<file path="config.mk">
export PLATFORM = ihp-sg13g2
export DESIGN_NAME = negedge_detector
export DESIGN_NICKNAME = d
export VERILOG_FILES = /design/src/rtl/negedge_detector_pkg.sv /design/src/rtl/negedge_detector.sv
export SDC_FILE = /design/constraint.sdc
export NUM_CORES = 1
export LEC_CHECK = 0
export BUFFER_PORTS_ARGS = -buffer_cell sg13g2_buf_4
export CAP_MARGIN = 5
export CORE_AREA = 25 25 88 91
export DETAILED_ROUTE_END_ITERATION = 8
export DIE_AREA = 0 0 113 116
export SLEW_MARGIN = 20
export SYNTH_ARGS = -nofsm -noshare
export SYNTH_HDL_FRONTEND = slang
export SYNTH_SLANG_ARGS = --single-unit
</file>
<file path="constraint.sdc">
create_clock -name clk -period 1.15 [get_ports clk]
set_input_delay 0.23 -clock clk [delete_from_list [all_inputs] [get_ports clk]]
set_output_delay 0.23 -clock clk [all_outputs]
set_load 0.03 [all_outputs]
</file>
<file path="src/rtl/negedge_detector_pkg.sv">
// Shared constants for the falling-edge detector: state width and the
// one-hot state encodings used by the FSM.
package negedge_detector_pkg;

  localparam int STATE_W = 4;

  // One-hot state codes. Any other value is illegal and recovers to IDLE.
  localparam logic [STATE_W-1:0] IDLE = 4'b0001;  // just out of reset, no prior sample
  localparam logic [STATE_W-1:0] HIGH = 4'b0010;  // last sample was 1
  localparam logic [STATE_W-1:0] FALL = 4'b0100;  // 1 -> 0 just seen, Y asserted
  localparam logic [STATE_W-1:0] LOW  = 4'b1000;  // last sample was 0, no pulse

endpackage

</file>
<file path="src/rtl/negedge_detector.sv">
// Moore falling-edge detector. Converts a level input into a single-cycle
// pulse on Y one clock after a sampled 1 -> 0 transition on I. The state
// register is named present_state so it can be probed hierarchically.
//
// Handshake note: there is no valid/ready interface; I is a plain level
// sampled on every rising clk edge, and Y is a registered-state decode that
// is valid for the whole cycle following the edge that detected the fall.
module negedge_detector
  import negedge_detector_pkg::*;
(
  input  logic clk,
  input  logic reset,
  input  logic I,
  output logic Y
);

  logic [STATE_W-1:0] present_state;
  logic [STATE_W-1:0] w_next_state;

  // Next-state logic: full decode of all 16 codes, illegal codes go to IDLE.
  always_comb begin
    w_next_state = IDLE;
    case (present_state)
      IDLE:    w_next_state = I ? HIGH : LOW;
      HIGH:    w_next_state = I ? HIGH : FALL;
      FALL:    w_next_state = I ? HIGH : LOW;
      LOW:     w_next_state = I ? HIGH : LOW;
      default: w_next_state = IDLE;
    endcase
  end

  // State register with synchronous active-high reset taking priority.
  always_ff @(posedge clk) begin
    if (reset) begin
      present_state <= IDLE;
    end else begin
      present_state <= w_next_state;
    end
  end

  // Moore output: pulse only while in FALL, no path from I to Y.
  always_comb begin
    Y = (present_state == FALL);
  end

endmodule

</file>
# Word-level counts from Yosys, hierarchy flattened
# Cells that the tools add are included.
# classes
n_eq_ne	4
n_reduce_logical	1
n_mux	3
# op_table
op	count
one-hot mux 4 bit (2 select lines)	1
equality test 4 x 1 -> 1 bit, second input constant	1
equality test 4 x 2 -> 1 bit, second input constant	1
equality test 4 x 3 -> 1 bit, second input constant	1
equality test 4 bit, second input constant	1
two-way mux 4 bit	1
two-way mux 3 bit	1
OR reduction 3 bit	1
# totals
out_inout_bits	1
word_cells	9
input_bits	3
register_bits	4

# Logic depth before layout (Yosys ltp)
# Gate-level depths: netlist of the first run.
# depth
depth_word	3
mapped_depth	3
ltp_nobuf	3

# Worst setup path before layout of the first run
# No wires, ideal clock.
# synth_timing
kind	reg-to-output
startpoint	reg present_state[0]
endpoint	out Y
path_slack_ns	0.383
arrival_time_ns	0.537
t_required_ns	0.920
n_path_buf	0
path_stages_with_launch	4
cell_sequence	dfrbpq_1 or2_1 or2_1 inv_1
# synth_via
elab_chain_len	1
# synth_lines
element	line	source
start, declared	negedge_detector.sv:17	logic [STATE_W-1:0] present_state;
start signal, assigned	negedge_detector.sv:37	present_state <= w_next_state;
equality test 4 x 3 -> 1 bit	negedge_detector.sv:43	Y = (present_state == FALL);
end, declared	negedge_detector.sv:14	output logic Y
# Every way passes these cells.

# Worst setup path in the final report of the first run
# Same ends and word-level chain as after synthesis.

==> results of run 1 <==
critical path, cell delays in order, from the launching register on:
cell      delay [ns]
dfrbpq_1        0.20
or2_1           0.13
or2_1           0.13
inv_1           0.04
buf_4           0.10
layer usage:
layer / GRT usage, % / share of wire (%) / vias up
Metal2: 2.81 / 60 / 66
Metal3: 1.01 / 38 / 4
Metal1: - / - / 91
Metal4: 0 / 2.3 / 0
Metal5: 0 / 0 / -
final cells by class:
cell class                 instances  area share [%]
tie                                4            5.99
inverter                           1            1.12
multi-input combinational         16            37.8
timing repair buffer               3            8.99
clock buffer                       3            5.62
sequential                         4            40.4
worst max path at each step:
| stage | to | cells after the start | slack (ns) |
|---|---|---|---|
| 2_1_floorplan | Y | 3 | 0.38 |
| 3_3_place_gp | Y | 4 | 0.32 |
| 3_5_place_dp | Y | 4 | 0.31 |
| 4_1_cts | Y | 4 | 0.15 |
| 5_1_grt | Y | 4 | 0.08 |
| 6_report | Y | 4 | 0.17 |
power by group:
part | switching (mW) | internal [mW]
clock network | 0.0352 | 0.0508
logic | 0.0284 | 0.0394
registers | 0.0135 | 0.212
total | 0.0771 | 0.302
cell families (layout without fill, tap and decap cells):
kind of cell	after synthesis	after routing	synth area share (%)
flops	4	4	50.0
compound gates	3	3	8.32
xor+xnor	2	2	7.41
simple gates	10	10	25.9
buf+inv	1	7	1.39
mux	1	1	5.09
other cells	1	4	1.85
cells in the final DEF, fill, tap and decap left out:
master	count
a21o_1	1
tiehi	4
or2_1	2
buf_4	3
a22oi_1	1
nor2_1	2
nor4_1	1
a21oi_1	1
nand2b_1	3
buf_2	3
xnor2_1	1
xor2_1	1
mux2_2	1
nor4_2	1
dfrbpq_1	4
nor2b_1	1
inv_1	1
synthesized netlist by cell type:
cell / n / area share [%]
a21o_1: 1 / 3.2
a21oi_1: 1 / 2.3
a22oi_1: 1 / 2.8
dfrbpq_1: 4 / 50
inv_1: 1 / 1.4
mux2_2: 1 / 5.1
nand2b_1: 3 / 6.9
nor2_1: 2 / 3.7
nor2b_1: 1 / 2.3
nor4_1: 1 / 2.8
nor4_2: 1 / 5.6
or2_1: 2 / 4.6
tiehi: 1 / 1.9
xnor2_1: 1 / 3.7
xor2_1: 1 / 3.7
per-stage QoR:
| stage | setup WS (ns) | instance area [µm²] | hold slack, ns |
|---|---|---|---|
| after detailed placement | 0.308 | 457 | 0.321 |
| after global placement | 0.323 | 457 | 0.317 |
| final | 0.167 | 484 | 0.233 |
| after CTS | 0.148 | 484 | 0.228 |
| after global routing | 0.0829 | 484 | 0.221 |
| after floorplan | 0.383 | 414 | 0.288 |
==> results_dict.tcl, run 1 <==
set metrics [dict create \
    status "finished, final reports clean" \
    ys_types 15 \
    cp-start-kind "flop" \
    cp-end-kind "output pin" \
    drv_slew 0 \
    tns_ns 0 \
    power.total_mw 0.379 \
    drt-vias-per-instance 5.19 \
    n_tap_cell 0 \
    timing.rr.end "present_state[0]$_SDFF_PP1_" \
    clk_latency_ns 0.14 \
    ys_ff_latch 4 \
    overflow 0 \
    core_area_um2 4010 \
    hold_class "input pin to flop" \
    cts_buffer_depth 2 \
    synth_seq_area_share_pct 50.0 \
    n_antenna_cell 0 \
    dieArea_um2 13100 \
    largest_reg_flops 4 \
    grt_pass1_vias 173 \
    min_from "I" \
    largest_registers "present_state x4" \
    drt_wl_total_um 646 \
    finalCoreUtilization_pct 12.1 \
    ir_worst_vdd_mv 2.41 \
    rsz0062_at_grt "false" \
    fin_cells 31 \
    num_vias 161 \
    period_needed_ns 0.983 \
    clk_pin_slew_ns 0.03 \
    power.density_nw_per_um2 783 \
    reg2reg_depth 3 \
    cts_root_buf "buf_2" \
    synthToLayoutAreaGrowth_pct 23.6 \
    ys_warn_count 1 \
    grt_max_degree 6 \
    registers.top_by_ff_count "present_state" \
    fin_crit_sh_pct 85.4 \
    syn_area_um2 392 \
    ios 4 \
    wl_metal3_um 243 \
    antenna_left 0 \
    drv_fanout 0 \
    fill_cells 306 \
    drc 0 \
    clock.fmax_ghz 1.02 \
    tightest_slew_ns 0.119 \
    post-cts-setup-buffers 0 \
    maxCapViolations 0 \
    dr.pass1.iters 3 \
    antenna_found_initial 0 \
    crit_start "present_state[0]$_SDFF_PP1_" \
    worst_r2r_startpoint "present_state[1]$_SDFF_PP0_" \
    cts_buffers 3 \
    post_drt_wl_per_cell_um 20.8 \
    leakage_nw 220 \
    worstPathRequired_ns 0.92 \
    grt_pass1_wl_um 1040 \
    r2r_setup_slack_ns 0.41 \
    clock_sinks 4 \
    cts_resized 0 \
    layout-drive-gt1-share_pct 25.8 \
    hold_viol 0 \
    initial_core_util_pct 9.77 \
    multi_input_area_um2 183 \
    cp_max_fo 4 \
    setup_viol 0 \
    die_y_um 116 \
    nets 36 \
    metal2_length_um 386 \
    slew_headroom_pct 95.2 \
    cts_tree "done" \
    ctsHoldBuffers 0 \
    regArea_um2 196 \
    routabilityCongestion 0.462 \
    htreeDepth 1 \
    min_to "present_state[3]$_SDFF_PP0_" \
    first_iter_violations 44 \
    hold_path_depth 2 \
    row_count 17 \
    synth_cells 22 \
    gr-usage-all-layers_pct 0.908 \
    io_buffers 3 \
    critPathKind "flop to output pin" \
    metal4WireLength_um 15 \
    clock_skew_ns 0.000156 \
    dp_cells 28 \
    cp.arrival_ns 0.75 \
    syn_avg_cell_area_um2 17.8 \
    die_width_um 113 \
]
No activity file was read; power rests on OpenSTA's default activity.
==> run 2: changes to the inputs <==
==> constraint.sdc (replaced) <==
create_clock -name clk -period 1.07 [get_ports clk]
set_input_delay 0.214 -clock clk [delete_from_list [all_inputs] [get_ports clk]]
set_output_delay 0.214 -clock clk [all_outputs]
set_load 0.03 [all_outputs]
==> run 2 against run 1 <==
  * Die area is the same
  * Clock skew is essentially flat
  * First-iteration DRC count shrank 6.8%
  * Sequential share of layout area is the same
  * Critical path depth is the same
  * Core utilization is the same
  * Power grew 6.7%
  * Combinational power grew 3%
  * Count of clock-buffer cells in the layout is the same
  * Sequential power grew 8%
  * Non-clock buffer count is the same
  * Largest power group unchanged
==> results_dict.tcl, run 2 (synthesis results as in run 1) <==
set metrics [dict create \
    status "finished, final reports clean" \
    core_area_um2 4010 \
    metal3_usage_pct 1.06 \
    cp_slowest_cell "dfrbpq_1" \
    tightest_slew_ns 0.114 \
    layout_setup_ws_ns 0.0985 \
    period_needed_ns 0.971 \
    dp_cells 28 \
    worst_r2r_startpoint "present_state[0]$_SDFF_PP1_" \
    clk_latency_ns 0.14 \
    worstPathRequired_ns 0.86 \
    gr-max-usage-layer "Metal2" \
    gr-usage-all-layers_pct 0.908 \
    antenna_found_initial 0 \
    fin_cells 31 \
    n_tap_cell 0 \
    hold_slack_ns 0.216 \
    num_vias 168 \
    clk_pin_slew_ns 0.03 \
    overflow 0 \
    cp-start-kind "flop" \
    initial_core_util_pct 9.77 \
    grt_max_degree 6 \
    fin_crit_sh_pct 90.8 \
    first_iter_violations 41 \
    registers.top_by_ff_count "present_state" \
    hold_viol 0 \
    synthToLayoutAreaGrowth_pct 23.6 \
    dieArea_um2 13100 \
    crit_start "present_state[0]$_SDFF_PP1_" \
    hpwl_um 467 \
    use_metal2_pct 2.74 \
    ir_worst_vdd_mv 1.30 \
    row_count 17 \
    die_width_um 113 \
    maxCapViolations 0 \
    use_metal4_pct 0 \
    power.density_nw_per_um2 836 \
    final_cell_mix "4 x dfrbpq_1, 4 x tiehi, 3 x nand2b_1, 3 x buf_2, 3 x buf_4" \
    cp_max_fo 4 \
    largest_reg_flops 4 \
    grt_pass1_vias 179 \
    routabilityCongestion 0.463 \
    clock_sinks 4 \
    cts_buffer_depth 2 \
    layout-drive-gt1-share_pct 25.8 \
    r2r_setup_slack_ns 0.37 \
    hold_path_depth 2 \
    ios 4 \
    cts_root_buf "buf_2" \
    dr.pass1.iters 2 \
    grt_pass1_wl_um 1030 \
    largest_registers "present_state x4" \
    setup_viol 0 \
    drv_slew 0 \
    clock_skew_ns 0.000145 \
    drt-vias-per-instance 5.42 \
    cp.arrival_ns 0.76 \
    cts_resized 0 \
    drt_wl_total_um 602 \
    crit_end "Y" \
    timing.rr.end "present_state[0]$_SDFF_PP1_" \
    htreeDepth 1 \
    crit_top_cell "or2_1" \
    path_cells "or2_1 -> or2_1 -> inv_1 -> buf_4" \
    slew_headroom_pct 95.5 \
    cts_tree "done" \
    place_ws_ns 0.252 \
    io_buffers 3 \
    cts_buffers 3 \
    antenna_left 0 \
    post_drt_wl_per_cell_um 19.4 \
    drc 0 \
    reg2reg_depth 3 \
    cp-end-kind "output pin" \
    tns_ns 0 \
    power.total_mw 0.405 \
    slowest_delay_ns 0.21 \
    ctsHoldBuffers 0 \
    hold_class "input pin to flop" \
    rsz0062_at_grt "false" \
    leakage_nw 221 \
    critPathKind "flop to output pin" \
    clock.fmax_ghz 1.03 \
    n_antenna_cell 0 \
    post-cts-setup-buffers 0 \
    nets 36 \
    die_y_um 116 \
    drv_fanout 0 \
]
==> run 2: worst min-delay path by stage <==
stage	slack (ns)	startpoint	to
finish	0.22	I	present_state[3]$_SDFF_PP0_
global route	0.21	I	present_state[3]$_SDFF_PP0_
CTS	0.21	I	present_state[3]$_SDFF_PP0_
detailed placement	0.31	present_state[1]$_SDFF_PP0_	present_state[3]$_SDFF_PP0_
global placement	0.32	present_state[1]$_SDFF_PP0_	present_state[3]$_SDFF_PP0_
floorplan	0.27	reset	present_state[3]$_SDFF_PP0_
==> run 2: metrics by stage <==
| stage | cell area (µm²) | util (%) |
|---|---|---|
| 2_1_floorplan | 414 | - |
| 3_3_place_gp | 457 | 11.4 |
| 3_5_place_dp | 457 | 11.4 |
| 4_1_cts | 484 | 12.1 |
| 5_1_grt | 484 | 12.1 |
| 6_report | 484 | 12.1 |
==> run 2: power by group <==
part           total (mW)  switching [mW]  internal, mW
clock              0.0929          0.0380        0.0546
sequential          0.243          0.0148         0.228
combinational      0.0694          0.0271        0.0423
==> run 2: cell type report <==
class	count	area, µm²
inverter	1	5.44
fill	305	3530
clock buffer	3	27.2
multi-input combinational	16	183
sequential	4	196
tie	4	29.0
timing repair buffer	3	43.5
==> run 2: critical path, delay by kind of cell (launching register included) <==
kind | cells | cell delay (ns)
buffers and inverters | 2 | 0.15
DFF | 1 | 0.21
and+or+nand+nor | 2 | 0.27
==> run 2: metal layers <==
layer	wire, µm	part of all wire, %	up-vias
Metal5	0	0	-
Metal4	7	1.2	0
Metal1	-	-	92
Metal2	321	53	74
Metal3	272	45	2
==> run 3: changes to the inputs <==
--- a/config.mk
+++ b/config.mk
@@ -5,12 +5,13 @@
 export SDC_FILE = /design/constraint.sdc
 export NUM_CORES = 1
 export LEC_CHECK = 0
+export ABC_AREA = 1
 export BUFFER_PORTS_ARGS = -buffer_cell sg13g2_buf_4
 export CAP_MARGIN = 5
 export CORE_AREA = 25 25 88 91
 export DETAILED_ROUTE_END_ITERATION = 8
 export DIE_AREA = 0 0 113 116
-export SLEW_MARGIN = 20
+export SLEW_MARGIN = 25
 export SYNTH_ARGS = -nofsm -noshare
 export SYNTH_HDL_FRONTEND = slang
 export SYNTH_SLANG_ARGS = --single-unit
==> constraint.sdc (replaced) <==
create_clock -name clk -period 0.95 [get_ports clk]
set_input_delay 0.19 -clock clk [delete_from_list [all_inputs] [get_ports clk]]
set_output_delay 0.19 -clock clk [all_outputs]
set_load 0.03 [all_outputs]
==> run 3 against run 2 <==
  * Core utilization down 0.54 points
  * Count of clock-buffer cells in the layout unchanged
  * Via count down 13%
  * Routed wire length down 16%
  * Hold slack worse by 0.027 ns
  * Non-clock buffer count unchanged
  * Global-route usage down 0.23 points
  * Critical path depth down 2
  * Critical path type unchanged
  * Critical endpoint unchanged
  * Largest cell class unchanged
  * Largest power group unchanged
==> results_dict.tcl, run 3 <==
set metrics [dict create \
    status "finished, final reports clean" \
    slowest_delay_ns 0.21 \
    n_tap_cell 0 \
    rsz0062_at_grt "false" \
    min_from "reset" \
    cts_buffers 3 \
    die_y_um 116 \
    gr-usage-all-layers_pct 0.673 \
    die_width_um 113 \
    layout_setup_ws_ns 0.115 \
    fin_crit_sh_pct 87.9 \
    path_cells "nor4_2 -> buf_4" \
    worstPathRequired_ns 0.76 \
    cts_resized 0 \
    nets 36 \
    cp-start-kind "flop" \
    ys_warn_count 1 \
    maxCapViolations 0 \
    yosysTopAreaCell "dfrbpq_1" \
    largest_reg_flops 4 \
    ios 4 \
    syn_area_um2 359 \
    syn_avg_cell_area_um2 16.3 \
    tightest_slew_ns 0.104 \
    netlist.area_leader.share_pct 54.5 \
    layout-drive-gt1-share_pct 45.2 \
    overflow 0 \
    cts_root_buf "buf_2" \
    synth_seq_area_share_pct 54.5 \
    n_antenna_cell 0 \
    ys_ff_latch 4 \
    num_vias 146 \
    worst_r2r_startpoint "present_state[2]$_SDFF_PP0_" \
    cp.arrival_ns 0.64 \
    cp_slowest_cell "dfrbpq_1" \
    ys_types 13 \
    clock.fmax_ghz 1.20 \
    core_area_um2 4010 \
    cp_max_fo 4 \
    yosys.cell_count.top_type "dfrbpq_1" \
    drv_slew 0 \
    clock_skew_ns 0.000330 \
    cp-end-kind "output pin" \
    io_buffers 3 \
    power.total_mw 0.395 \
    clock_sinks 4 \
    ctsHoldBuffers 0 \
    htreeDepth 1 \
    clk_latency_ns 0.13 \
    place_ws_ns 0.220 \
    drt_wl_total_um 506 \
    synthToLayoutAreaGrowth_pct 28.8 \
    hold_class "input pin to flop" \
    drc 0 \
    antenna_found_initial 0 \
    dr.pass1.iters 3 \
    antenna_left 0 \
    first_iter_violations 1 \
    period_needed_ns 0.835 \
    post-cts-setup-buffers 0 \
    cts_buffer_depth 2 \
    grt_max_degree 5 \
    setup_viol 0 \
    row_count 17 \
    synth_top_cells_by_count "4 x dfrbpq_1, 3 x nand2_2" \
    ir_worst_vdd_mv 3.56 \
    drv_fanout 0 \
    grt_pass1_vias 143 \
    dieArea_um2 13100 \
    synthFlopType "dfrbpq_1" \
    initial_core_util_pct 8.96 \
    synth_cells 22 \
    clk_pin_slew_ns 0.03 \
    post_drt_wl_per_cell_um 16.3 \
    routabilityCongestion 0.468 \
    crit_start "present_state[3]$_SDFF_PP0_" \
    drt-vias-per-instance 4.71 \
    critPathKind "flop to output pin" \
    final_cell_mix "4 x dfrbpq_1, 4 x tiehi, 3 x nand2_2, 3 x buf_2, 3 x buf_4" \
    hold_viol 0 \
    slew_headroom_pct 95.8 \
    synthTopCellsByArea "dfrbpq_1 55%, nand2_2 9.1%, nand3_1 5.1%" \
    tns_ns 0 \
    cts_tree "done" \
    power.density_nw_per_um2 854 \
    largest_registers "present_state x4" \
    registers.top_by_ff_count "present_state" \
    grt_pass1_wl_um 770 \
    leakage_nw 223 \
]
## run 3: changes by cell type after synthesis, sizes merged, moves of 2 or more
cell and change:
nand2 +5, nand3 +2, nand2b -3, nor3 +2
or2 -2, inv +3
## run 3: cells by family after synthesis
group	synth area share (%)
AOI/OAI and AO/OA	2.53
buffers and inverters	8.08
other	2.02
DFF	54.5
and+or+nand+nor	32.8
## run 3: critical path: cells and delay by family (launching register included)
| family | cells | cell delay (ns) |
|---|---|---|
| flip-flops | 1 | 0.21 |
| AND/OR/NAND/NOR | 1 | 0.15 |
| buffers and inverters | 1 | 0.14 |
## run 3: path summary, 6_finish.rpt
check        slack [ns]                          end  cells past startpoint
max                0.12                            Y                      2
min                0.19  present_state[3]$_SDFF_PP0_                      2
max reg2reg        0.25  present_state[1]$_SDFF_PP0_                      6
min reg2reg        0.33  present_state[2]$_SDFF_PP0_                      2
## run 3: report_power, final
part	internal [mW]	switching [mW]	total, mW
Clock	0.0615	0.0397	0.101
Combinational	0.0174	0.0206	0.0381
Sequential	0.245	0.0102	0.255
Total	0.324	0.0706	0.395
## run 3: per-layer routing
layer	up-vias	GRT usage, %	wire (µm)	share of wire, %
Metal1	87	-	-	-
Metal5	-	0	0	0
Metal3	0	0.896	229	45
Metal2	59	1.90	277	55
Metal4	0	0	0	0
## run 3: metrics by stage
step	hold WS (ns)	cell area [µm²]	utilization, %	cells
2_1_floorplan	0.248	381	-	25
3_3_place_gp	0.312	425	10.6	28
3_5_place_dp	0.314	425	10.6	28
4_1_cts	0.186	452	11.3	31
5_1_grt	0.183	463	11.5	31
6_report	0.190	463	11.5	31
## run 3: area by class of cell
type | count | area [µm²]
Fill cell | 304 | 3550
Sequential cell | 4 | 196
Multi-Input combinational cell | 13 | 138
Timing Repair Buffer | 3 | 43.5
Inverter | 4 | 29.0
Tie cell | 4 | 29.0
Clock buffer | 3 | 27.2
